$ cat src/rtl/calc_key_sequencer_if.sv
// Bundle of key-input, core-handshake and status signals for calc_key_sequencer.
// master: the sequencer side; slave: the key source / calculator core / display side.
interface calc_key_sequencer_if;
  logic        key_valid;
  logic [7:0]  key_code;
  logic [15:0] calc_a;
  logic [15:0] calc_b;
  logic [7:0]  calc_op;
  logic        calc_start;
  logic [31:0] calc_y;
  logic        calc_done;
  logic [15:0] cur_val;
  logic [31:0] result;
  logic        result_valid;
  logic [1:0]  err_code;

  modport master (
    input  key_valid, key_code, calc_y, calc_done,
    output calc_a, calc_b, calc_op, calc_start, cur_val, result, result_valid, err_code
  );

  modport slave (
    output key_valid, key_code, calc_y, calc_done,
    input  calc_a, calc_b, calc_op, calc_start, cur_val, result, result_valid, err_code
  );
endinterface

$ cat src/rtl/calc_key_sequencer.sv
// Key-stream front end for the 16x16 calculator core: builds decimal operands,
// latches the operator, issues one start pulse, captures the result and allows
// chaining the result into the next operation.
//
// state  | meaning
// S_A    | entering operand A
// S_B    | entering operand B (operator latched)
// S_WAIT | start issued, waiting for calc_done or timeout
// S_RES  | result captured, next key starts new calc or chains
// S_ERR  | error latched, only 'C'/'c' leaves
module calc_key_sequencer #(
  parameter int unsigned TIMEOUT_CYCLES = 16
) (
  input  logic                  clk,
  input  logic                  rst,
  calc_key_sequencer_if.master  bus
);

  typedef enum logic [2:0] {S_A, S_B, S_WAIT, S_RES, S_ERR} state_t;

  localparam logic [7:0] TMO_LAST = 8'(TIMEOUT_CYCLES - 1);

  state_t      state_q, state_d;
  logic [15:0] a_q, a_d, b_q, b_d, cur_q, cur_d;
  logic [7:0]  op_q, op_d, tmo_q, tmo_d;
  logic [31:0] res_q, res_d;
  logic        start_q, start_d, rv_q, rv_d, bdig_q, bdig_d;
  logic [1:0]  err_q, err_d;

  logic        is_digit, is_op, is_eq, is_clr;
  logic [3:0]  digit;
  logic [15:0] acc_src;
  logic [19:0] acc_new;
  logic        acc_ovf;

  // Key classification; the low nibble of '0'..'9' is the digit value.
  always_comb begin
    is_digit = bus.key_valid && (bus.key_code >= 8'd48) && (bus.key_code <= 8'd57);
    is_op    = bus.key_valid && ((bus.key_code == 8'd43) || (bus.key_code == 8'd45) ||
                                 (bus.key_code == 8'd42) || (bus.key_code == 8'd47));
    is_eq    = bus.key_valid && (bus.key_code == 8'd61);
    is_clr   = bus.key_valid && ((bus.key_code == 8'd67) || (bus.key_code == 8'd99));
    digit    = bus.key_code[3:0];
    acc_src  = (state_q == S_B) ? b_q : a_q;
    acc_new  = 20'(acc_src) * 20'd10 + 20'(digit);
    acc_ovf  = |acc_new[19:16];
  end

  // State register and all datapath registers.
  always_ff @(posedge clk) begin
    if (rst) begin
      state_q <= S_A;
      a_q     <= '0;
      b_q     <= '0;
      op_q    <= '0;
      start_q <= 1'b0;
      cur_q   <= '0;
      res_q   <= '0;
      rv_q    <= 1'b0;
      err_q   <= '0;
      tmo_q   <= '0;
      bdig_q  <= 1'b0;
    end else begin
      state_q <= state_d;
      a_q     <= a_d;
      b_q     <= b_d;
      op_q    <= op_d;
      start_q <= start_d;
      cur_q   <= cur_d;
      res_q   <= res_d;
      rv_q    <= rv_d;
      err_q   <= err_d;
      tmo_q   <= tmo_d;
      bdig_q  <= bdig_d;
    end
  end

  // Next-state and datapath updates; 'C' overrides everything.
  always_comb begin
    state_d = state_q;
    a_d     = a_q;
    b_d     = b_q;
    op_d    = op_q;
    start_d = 1'b0;
    cur_d   = cur_q;
    res_d   = res_q;
    rv_d    = rv_q;
    err_d   = err_q;
    tmo_d   = tmo_q;
    bdig_d  = bdig_q;
    if (is_clr) begin
      state_d = S_A;
      a_d     = '0;
      b_d     = '0;
      cur_d   = '0;
      rv_d    = 1'b0;
      err_d   = 2'd0;
    end else begin
      case (state_q)
        S_A: begin
          if (is_digit) begin
            if (acc_ovf) begin
              err_d   = 2'd1;
              state_d = S_ERR;
            end else begin
              a_d   = acc_new[15:0];
              cur_d = acc_new[15:0];
            end
          end else if (is_op) begin
            op_d    = bus.key_code;
            b_d     = '0;
            bdig_d  = 1'b0;
            cur_d   = '0;
            state_d = S_B;
          end
        end
        S_B: begin
          if (is_digit) begin
            if (acc_ovf) begin
              err_d   = 2'd1;
              state_d = S_ERR;
            end else begin
              b_d    = acc_new[15:0];
              cur_d  = acc_new[15:0];
              bdig_d = 1'b1;
            end
          end else if (is_op) begin
            if (!bdig_q) op_d = bus.key_code;
          end else if (is_eq) begin
            if ((op_q == 8'd47) && (b_q == 16'd0)) begin
              err_d   = 2'd2;
              state_d = S_ERR;
            end else begin
              start_d = 1'b1;
              tmo_d   = '0;
              state_d = S_WAIT;
            end
          end
        end
        S_WAIT: begin
          if (bus.calc_done) begin
            res_d   = bus.calc_y;
            rv_d    = 1'b1;
            state_d = S_RES;
          end else if (tmo_q == TMO_LAST) begin
            err_d   = 2'd3;
            state_d = S_ERR;
          end else begin
            tmo_d = tmo_q + 8'd1;
          end
        end
        S_RES: begin
          if (is_digit) begin
            a_d     = 16'(digit);
            b_d     = '0;
            cur_d   = 16'(digit);
            rv_d    = 1'b0;
            state_d = S_A;
          end else if (is_op) begin
            if (res_q[31:16] == 16'd0) begin
              a_d     = res_q[15:0];
              op_d    = bus.key_code;
              b_d     = '0;
              bdig_d  = 1'b0;
              cur_d   = '0;
              rv_d    = 1'b0;
              state_d = S_B;
            end else begin
              err_d   = 2'd3;
              state_d = S_ERR;
            end
          end
        end
        S_ERR: ;
        default: state_d = S_A;
      endcase
    end
  end

  // Registered outputs.
  assign bus.calc_a       = a_q;
  assign bus.calc_b       = b_q;
  assign bus.calc_op      = op_q;
  assign bus.calc_start   = start_q;
  assign bus.cur_val      = cur_q;
  assign bus.result       = res_q;
  assign bus.result_valid = rv_q;
  assign bus.err_code     = err_q;

endmodule

$ cat src/flat_wrapper.sv
// flat-port wrapper written by rule: the top's interface ports become plain ports
module calc_key_sequencer_flat 
#(
  parameter int unsigned TIMEOUT_CYCLES = 16
)
  (clk, rst, bus_key_valid, bus_key_code, bus_calc_y, bus_calc_done, bus_calc_a, bus_calc_b, bus_calc_op, bus_calc_start, bus_cur_val, bus_result, bus_result_valid, bus_err_code);
  calc_key_sequencer_if bus_i ();
  input  logic clk;
  input  logic rst;
  input wire logic [$bits(bus_i.key_valid)-1:0] bus_key_valid;
  input wire logic [$bits(bus_i.key_code)-1:0] bus_key_code;
  input wire logic [$bits(bus_i.calc_y)-1:0] bus_calc_y;
  input wire logic [$bits(bus_i.calc_done)-1:0] bus_calc_done;
  output wire logic [$bits(bus_i.calc_a)-1:0] bus_calc_a;
  output wire logic [$bits(bus_i.calc_b)-1:0] bus_calc_b;
  output wire logic [$bits(bus_i.calc_op)-1:0] bus_calc_op;
  output wire logic [$bits(bus_i.calc_start)-1:0] bus_calc_start;
  output wire logic [$bits(bus_i.cur_val)-1:0] bus_cur_val;
  output wire logic [$bits(bus_i.result)-1:0] bus_result;
  output wire logic [$bits(bus_i.result_valid)-1:0] bus_result_valid;
  output wire logic [$bits(bus_i.err_code)-1:0] bus_err_code;
  assign bus_i.key_valid = bus_key_valid;
  assign bus_i.key_code = bus_key_code;
  assign bus_i.calc_y = bus_calc_y;
  assign bus_i.calc_done = bus_calc_done;
  assign bus_calc_a = bus_i.calc_a;
  assign bus_calc_b = bus_i.calc_b;
  assign bus_calc_op = bus_i.calc_op;
  assign bus_calc_start = bus_i.calc_start;
  assign bus_cur_val = bus_i.cur_val;
  assign bus_result = bus_i.result;
  assign bus_result_valid = bus_i.result_valid;
  assign bus_err_code = bus_i.err_code;
  calc_key_sequencer #(.TIMEOUT_CYCLES(TIMEOUT_CYCLES)) u_core (.clk(clk), .rst(rst), .bus(bus_i));
endmodule
$ cat config.mk
export PLATFORM = ihp-sg13g2
export DESIGN_NAME = calc_key_sequencer_flat
export DESIGN_NICKNAME = d
export VERILOG_FILES = /design/src/rtl/calc_key_sequencer_if.sv /design/src/rtl/calc_key_sequencer.sv /design/src/flat_wrapper.sv
export SDC_FILE = /design/constraint.sdc
export NUM_CORES = 1
export LEC_CHECK = 0
export ABC_AREA = 0
export BUFFER_PORTS_ARGS = -buffer_cell sg13g2_buf_4
export CAP_MARGIN = 20
export CORE_ASPECT_RATIO = 2
export CORE_MARGIN = 25
export CORE_UTILIZATION = 35
export CTS_CLUSTER_DIAMETER = 30
export CTS_CLUSTER_SIZE = 5
export DETAILED_ROUTE_END_ITERATION = 10
export GPL_TIMING_DRIVEN = 0
export PLACE_DENSITY_LB_ADDON = 0.12
export SKIP_LAST_GASP = 1
export SYNTH_ARGS = -nofsm -noshare
export SYNTH_HDL_FRONTEND = slang
export SYNTH_SLANG_ARGS = --single-unit
$ cat constraint.sdc
create_clock -name clk -period 3.7 [get_ports clk]
set_clock_uncertainty 0.15 [all_clocks]
set_input_delay 1.11 -clock clk [delete_from_list [all_inputs] [get_ports clk]]
set_output_delay 1.11 -clock clk [all_outputs]
set_load 0.1 [all_outputs]
# After elaboration in Yosys (flattened, before gate mapping)
# Cells that the tools add are included.
# classes
addsub,2
mul,1
order_cmp,2
n_eq_ne,40
mux,71
bitwise,4
n_reduce_logical,31
# ops
op,count
$mux 16,15
$mux 8,14
$pmux 16 s3,2
$eq 8x6->1 const B,6
$mux 3,12
$logic_not 16->1,2
$pmux 16 s2,1
$ne 2x2->1 const B,12
$pmux 8 s3,1
$mux 2,11
$add 20x4->20,1
$reduce_and 10->1,2
$mul 16x3->19 const B,1
$eq 8x7->1 const B,2
$ne 2x1->1 const B,8
$pmux 8 s2,1
$pmux 3 s5,1
$ne 3x1->1 const B,4
$mux 1,10
$reduce_and 5->1,2
$ne 3x2->1 const B,3
$reduce_and 9->1,1
$add 8x1->8 const B,1
$eq 8x4->1 const B,1
other kinds (23),37
# word_totals
register_bits,104
inputBits,44
output_inout_bits,92
wordCells,162

# Longest topological paths before layout
# logic_depth
ltp_word,8
mapped_depth,20
depth_no_buf,12

# Worst setup path after synthesis
# Ideal clock, no wire load.
# synth_timing
path_type,input port to flip-flop
startpoint,input bus_key_code[1]
endpoint,"register u_core.cur_q[7], in the netlist u_core.bus.cur_val[7]"
setup_ps,120
arrival_ps,2661
t_required_ps,3430
slack_ps,768
stages,14
n_path_buf,4
cell_sequence,buf_1 nand2_1 and2_1 nor4_1 nand2b_1 buf_1 nand2b_1 a221oi_1 buf_1 and2_1 nand4_1 buf_1 nor2_1 a21o_1
# synth_via
elab_chain_len,7
elab_cells_between_ends,29
cone_classes,1 x add/sub; 2 x order compare; 10 x eq/ne; 5 x mux; 11 x reduce/logical
# synth_lines
item,line,source
"start, declared",flat_wrapper.sv:11,input wire logic [$bits(bus_i.key_code)-1:0] bus_key_code;
branches (longest 7 deep; another with $add 20x4->20),--,
"end signal, assigned",calc_key_sequencer.sv:69,cur_q <= cur_d;
"end, declared",calc_key_sequencer.sv:24,"logic [15:0] a_q, a_d, b_q, b_d, cur_q, cur_d;"
# Several ways; the timed one is not identified. The select of a mux whose other input is x is not followed.
# A chain may end at the register's enable or synchronous reset.

# Worst setup path after layout
# layout_timing
startpoint,register u_core.state_q[0]
endpoint,"register u_core.b_q[10], in the netlist u_core.bus.calc_b[10]"
# layout_via
elab_chain_len,7
elab_cells_between_ends,18
cone_classes,1 x add/sub; 1 x mul; 8 x eq/ne; 4 x mux; 4 x reduce/logical
# layout_lines
item,line,source
"start, declared",calc_key_sequencer.sv:23,"state_t state_q, state_d;"
"start signal, assigned",calc_key_sequencer.sv:64,state_q <= state_d;
$eq 3x1->1,"calc_key_sequencer.sv:44, calc_key_sequencer.sv:99",
$mux 16,calc_key_sequencer.sv:44,acc_src = (state_q == S_B) ? b_q : a_q;
$mul 16x3->19,calc_key_sequencer.sv:45,acc_new = 20'(acc_src) * 20'd10 + 20'(digit);
$add 20x4->20,calc_key_sequencer.sv:45,
$reduce_or 4->1 or $mux 16 (tied branches),"calc_key_sequencer.sv:46, calc_key_sequencer.sv:119",
$ne 2x2->1 (no line) or $mux 16 (tied branches),--,
$reduce_and 7->1 (no line) or $pmux 16 s3 (tied branches),--,
"end signal, assigned",calc_key_sequencer.sv:54,b_q <= '0;
"end signal, assigned",calc_key_sequencer.sv:66,b_q <= b_d;
"end, declared",calc_key_sequencer.sv:24,
# Several ways; a longest one is shown, not always the timed one. The select of a mux whose other input is x is not followed.

==> impl_metrics.json <==
{
  "status": "complete, but fails checks",
  "violations": "max-fanout violations",
  "finalNonFillerCells": 1472,
  "grt_max_degree": 17,
  "fillerInstances": 2769,
  "drt-initial-drc-count": 919,
  "grt_pass1_wl_um": 73900,
  "slew_headroom": 0.778,
  "cts_buffers": 17,
  "tightest_slew_ns": 0.557,
  "cp-start-kind": "flip-flop",
  "viasPerCell": 6.48,
  "post-route-drc-count": 0,
  "multiInputGateArea_um2": 8930,
  "rows": 77,
  "rsz0062_at_grt": "false",
  "fin_area_um2": 19200,
  "ioPinCount": 136,
  "synth_flop_cell": "dfrbpq_1",
  "worstSetupEndpointType": "flip-flop",
  "swShare": 0.165,
  "area_delta_synth_final_pct": 27.2,
  "fmax_mhz": 282,
  "fin_crit_sh": 0.958,
  "netlist_instances": 1134,
  "peakVddDrop_mv": 6.11,
  "avgSynthCellArea_um2": 13.3,
  "p_switching_uw": 445,
  "grt_pass1_vias": 8812,
  "wl_metal4_um": 7340,
  "clock_latency_ns": 0.23,
  "clkSinkCount": 104,
  "p_int_mw": 2.25,
  "ys_seq_area_frac": 0.337,
  "fp.dieH_um": 344,
  "critPathKind": "flip-flop to flip-flop",
  "fin_nets": 1510,
  "diodes": 0,
  "crit_path_max_fanout": 8,
  "cp.required_ns": 3.66,
  "antenna_found_initial": 0,
  "path_clk_slew_ns": 0.03,
  "syn-cell-area_um2": 15100,
  "root_buffer": "buf_16",
  "critPathArrivalTime_ns": 3.50,
  "firstDrtPassIters": 5,
  "finalSetupViolations": 0,
  "drive_above_1_share": 0.131,
  "port_buffers": 132,
  "leakagePower_nw": 1530,
  "power_frac_clock": 0.378,
  "cts_tree": "done",
  "wl_metal3_um": 17000,
  "hold_buffers": 0,
  "register_area_um2": 5090,
  "coreArea_um2": 42600,
  "place_area_um2": 18300,
  "synth_cell_types": 36,
  "vias": 9544,
  "htree_levels": 4,
  "grt_usage": 0.103,
  "die_x_um": 197,
  "drv_cap": 0,
  "ant_nets": 0,
  "die-area_um2": 67700,
  "dpl.hpwl_um": 44500,
  "yosysWarnings": 1,
  "grt_overflow_total": 0,
  "cellPowerDensity_nw_per_um2": 140,
  "drt_wl_total_um": 52300,
  "gp_congestion": 0.540,
  "tns_ns": 0,
  "r2r_setup_slack_ns": 0.16,
  "hold_viol_final": 0,
  "wl_metal2_um": 28000,
  "wl_per_cell_um": 35.5,
  "dp.cells": 1438,
  "period_needed_ns": 3.54,
  "tap_cells": 0,
  "clk_path_buf_depth": 2,
  "drv_fanout": 1,
  "pwr-share-seq": 0.567,
  "hold_path_class": "flip-flop to flip-flop",
  "initial_core_util": 0.354,
  "ys_ff_latch": 104,
  "comb_power_share": 0.055,
  "slew_viol_final": 0
}
cell type report:
class,count,share of cell area
tie,104,0.0393
buffer,109,0.0467
inverter,32,0.00916
clock buffer,17,0.0402
sequential,104,0.265
multi-input combinational,887,0.465
timing repair buffer,211,0.132
clock inverter,8,0.00227
power groups by stage:
stage | clock network, mW | registers, mW | logic [mW]
finish | 1.02 | 1.53 | 0.149
CTS | 1.04 | 1.53 | 0.146
floorplan | 0 | 1.55 | 0.0703
detailed placement | 0 | 1.54 | 0.144
global placement | 0 | 1.54 | 0.137
global route | 1.09 | 1.53 | 0.161
repair_timing:
item | CTS | global route
gates resized for setup | 8 | 7
pin swaps | 3 | 5
setup endpoints to repair | 44 | 26
cloned | 0 | 0
setup buffers | 3 | 7
sequential cells by signal (all words and copies together) (netlist names):
signal                   count
u_core.bus.result           32
u_core.bus.calc_a           16
u_core.bus.calc_b           16
u_core.bus.cur_val          16
u_core.bus.calc_op           8
u_core.tmo_q                 8
u_core.state_q               3
u_core.bus.err_code          2
u_core.bdig_q                1
u_core.bus.calc_start        1
u_core.bus.result_valid      1
cells by family (layout without fill, tap and decap cells):
group	Yosys count	after routing	share of synthesized area
DFF	104	104	0.337
xor gates and xnor gates	72	72	0.0692
and+or+nand+nor	519	519	0.296
muxes	50	50	0.0614
AOI/OAI and AO/OA	246	246	0.164
buffers and inverters	142	377	0.0711
other	1	104	0.000481
synthesized netlist by cell type, types with 30 or more instances:
master | number | area share
nand2_1 | 133 | 0.064
nor2_1 | 116 | 0.056
dfrbpq_1 | 104 | 0.34
a21oi_1 | 97 | 0.058
buf_1 | 86 | 0.041
o21ai_1 | 81 | 0.049
mux2_1 | 49 | 0.059
nor3_1 | 49 | 0.029
xnor2_1 | 41 | 0.039
and2_1 | 39 | 0.023
nand3_1 | 37 | 0.022
nand2b_1 | 33 | 0.020
inv_1 | 31 | 0.011
xor2_1 | 31 | 0.030
nor2b_1 | 30 | 0.018
worst max-delay path, cell delays in order, from the launching register on:
cell,delay [ns]
dfrbpq_1,0.17
buf_2,0.11
inv_2,0.06
buf_1,0.16
nor2_1,0.09
buf_2,0.15
buf_2,0.14
buf_4,0.15
buf_4,0.12
buf_2,0.16
buf_2,0.16
buf_4,0.16
a221oi_1,0.09
nor3_2,0.15
nand3_1,0.17
nor4_2,0.12
nand3_1,0.14
buf_4,0.13
nand3_1,0.05
nand3_1,0.19
buf_4,0.17
buf_2,0.11
buf_2,0.15
mux2_1,0.16
metal layers:
layer	vias to the layer above	part of all wire	track usage
Metal2	4432	0.53	0.297
Metal5	-	0.00021	0
Metal4	6	0.14	0.0272
Metal1	4531	-	-
Metal3	575	0.32	0.114
per-stage QoR:
| step | power, mW | hold WS (ns) | utilization | setup slack, ns |
|---|---|---|---|---|
| 6_report | 2.70 | 0.144 | 0.451 | 0.157 |
| 5_1_grt | 2.77 | 0.164 | 0.451 | 0.0104 |
| 4_1_cts | 2.72 | 0.148 | 0.449 | 0.0311 |
| 3_5_place_dp | 1.69 | 0.141 | 0.429 | -0.421 |
| 3_3_place_gp | 1.68 | 0.140 | 0.417 | 0.185 |
| 2_1_floorplan | 1.62 | 0.129 | - | 0.768 |
layout by cell type, fill, tap and decap left out, types with 3 or more instances in the layout:
cell	instances
buf_4	142
nand3_1	37
nand4_1	14
nand2_1	132
dfrbpq_1	104
inv_1	39
nand2_2	3
nand3b_1	9
o21ai_1	81
a221oi_1	22
nor3_1	48
tiehi	104
nor4_1	18
nand2b_1	33
nor2_1	116
buf_16	17
nor2b_1	30
buf_2	24
a21o_1	24
or3_1	6
xnor2_1	41
and2_1	39
or2_1	12
or4_1	5
a22oi_1	21
and3_1	12
buf_1	152
xor2_1	31
a21oi_1	97
mux2_1	49
final timing paths:
path / from / to / cells past startpoint
max: u_core.state_q[0] / u_core.bus.calc_b[10] / 23
min: u_core.bus.err_code[0] / u_core.bus.err_code[0] / 2
max reg2reg: u_core.state_q[0] / u_core.bus.calc_b[10] / 23
min reg2reg: u_core.bus.err_code[0] / u_core.bus.err_code[0] / 2
No activity file was read; power rests on OpenSTA's default activity.
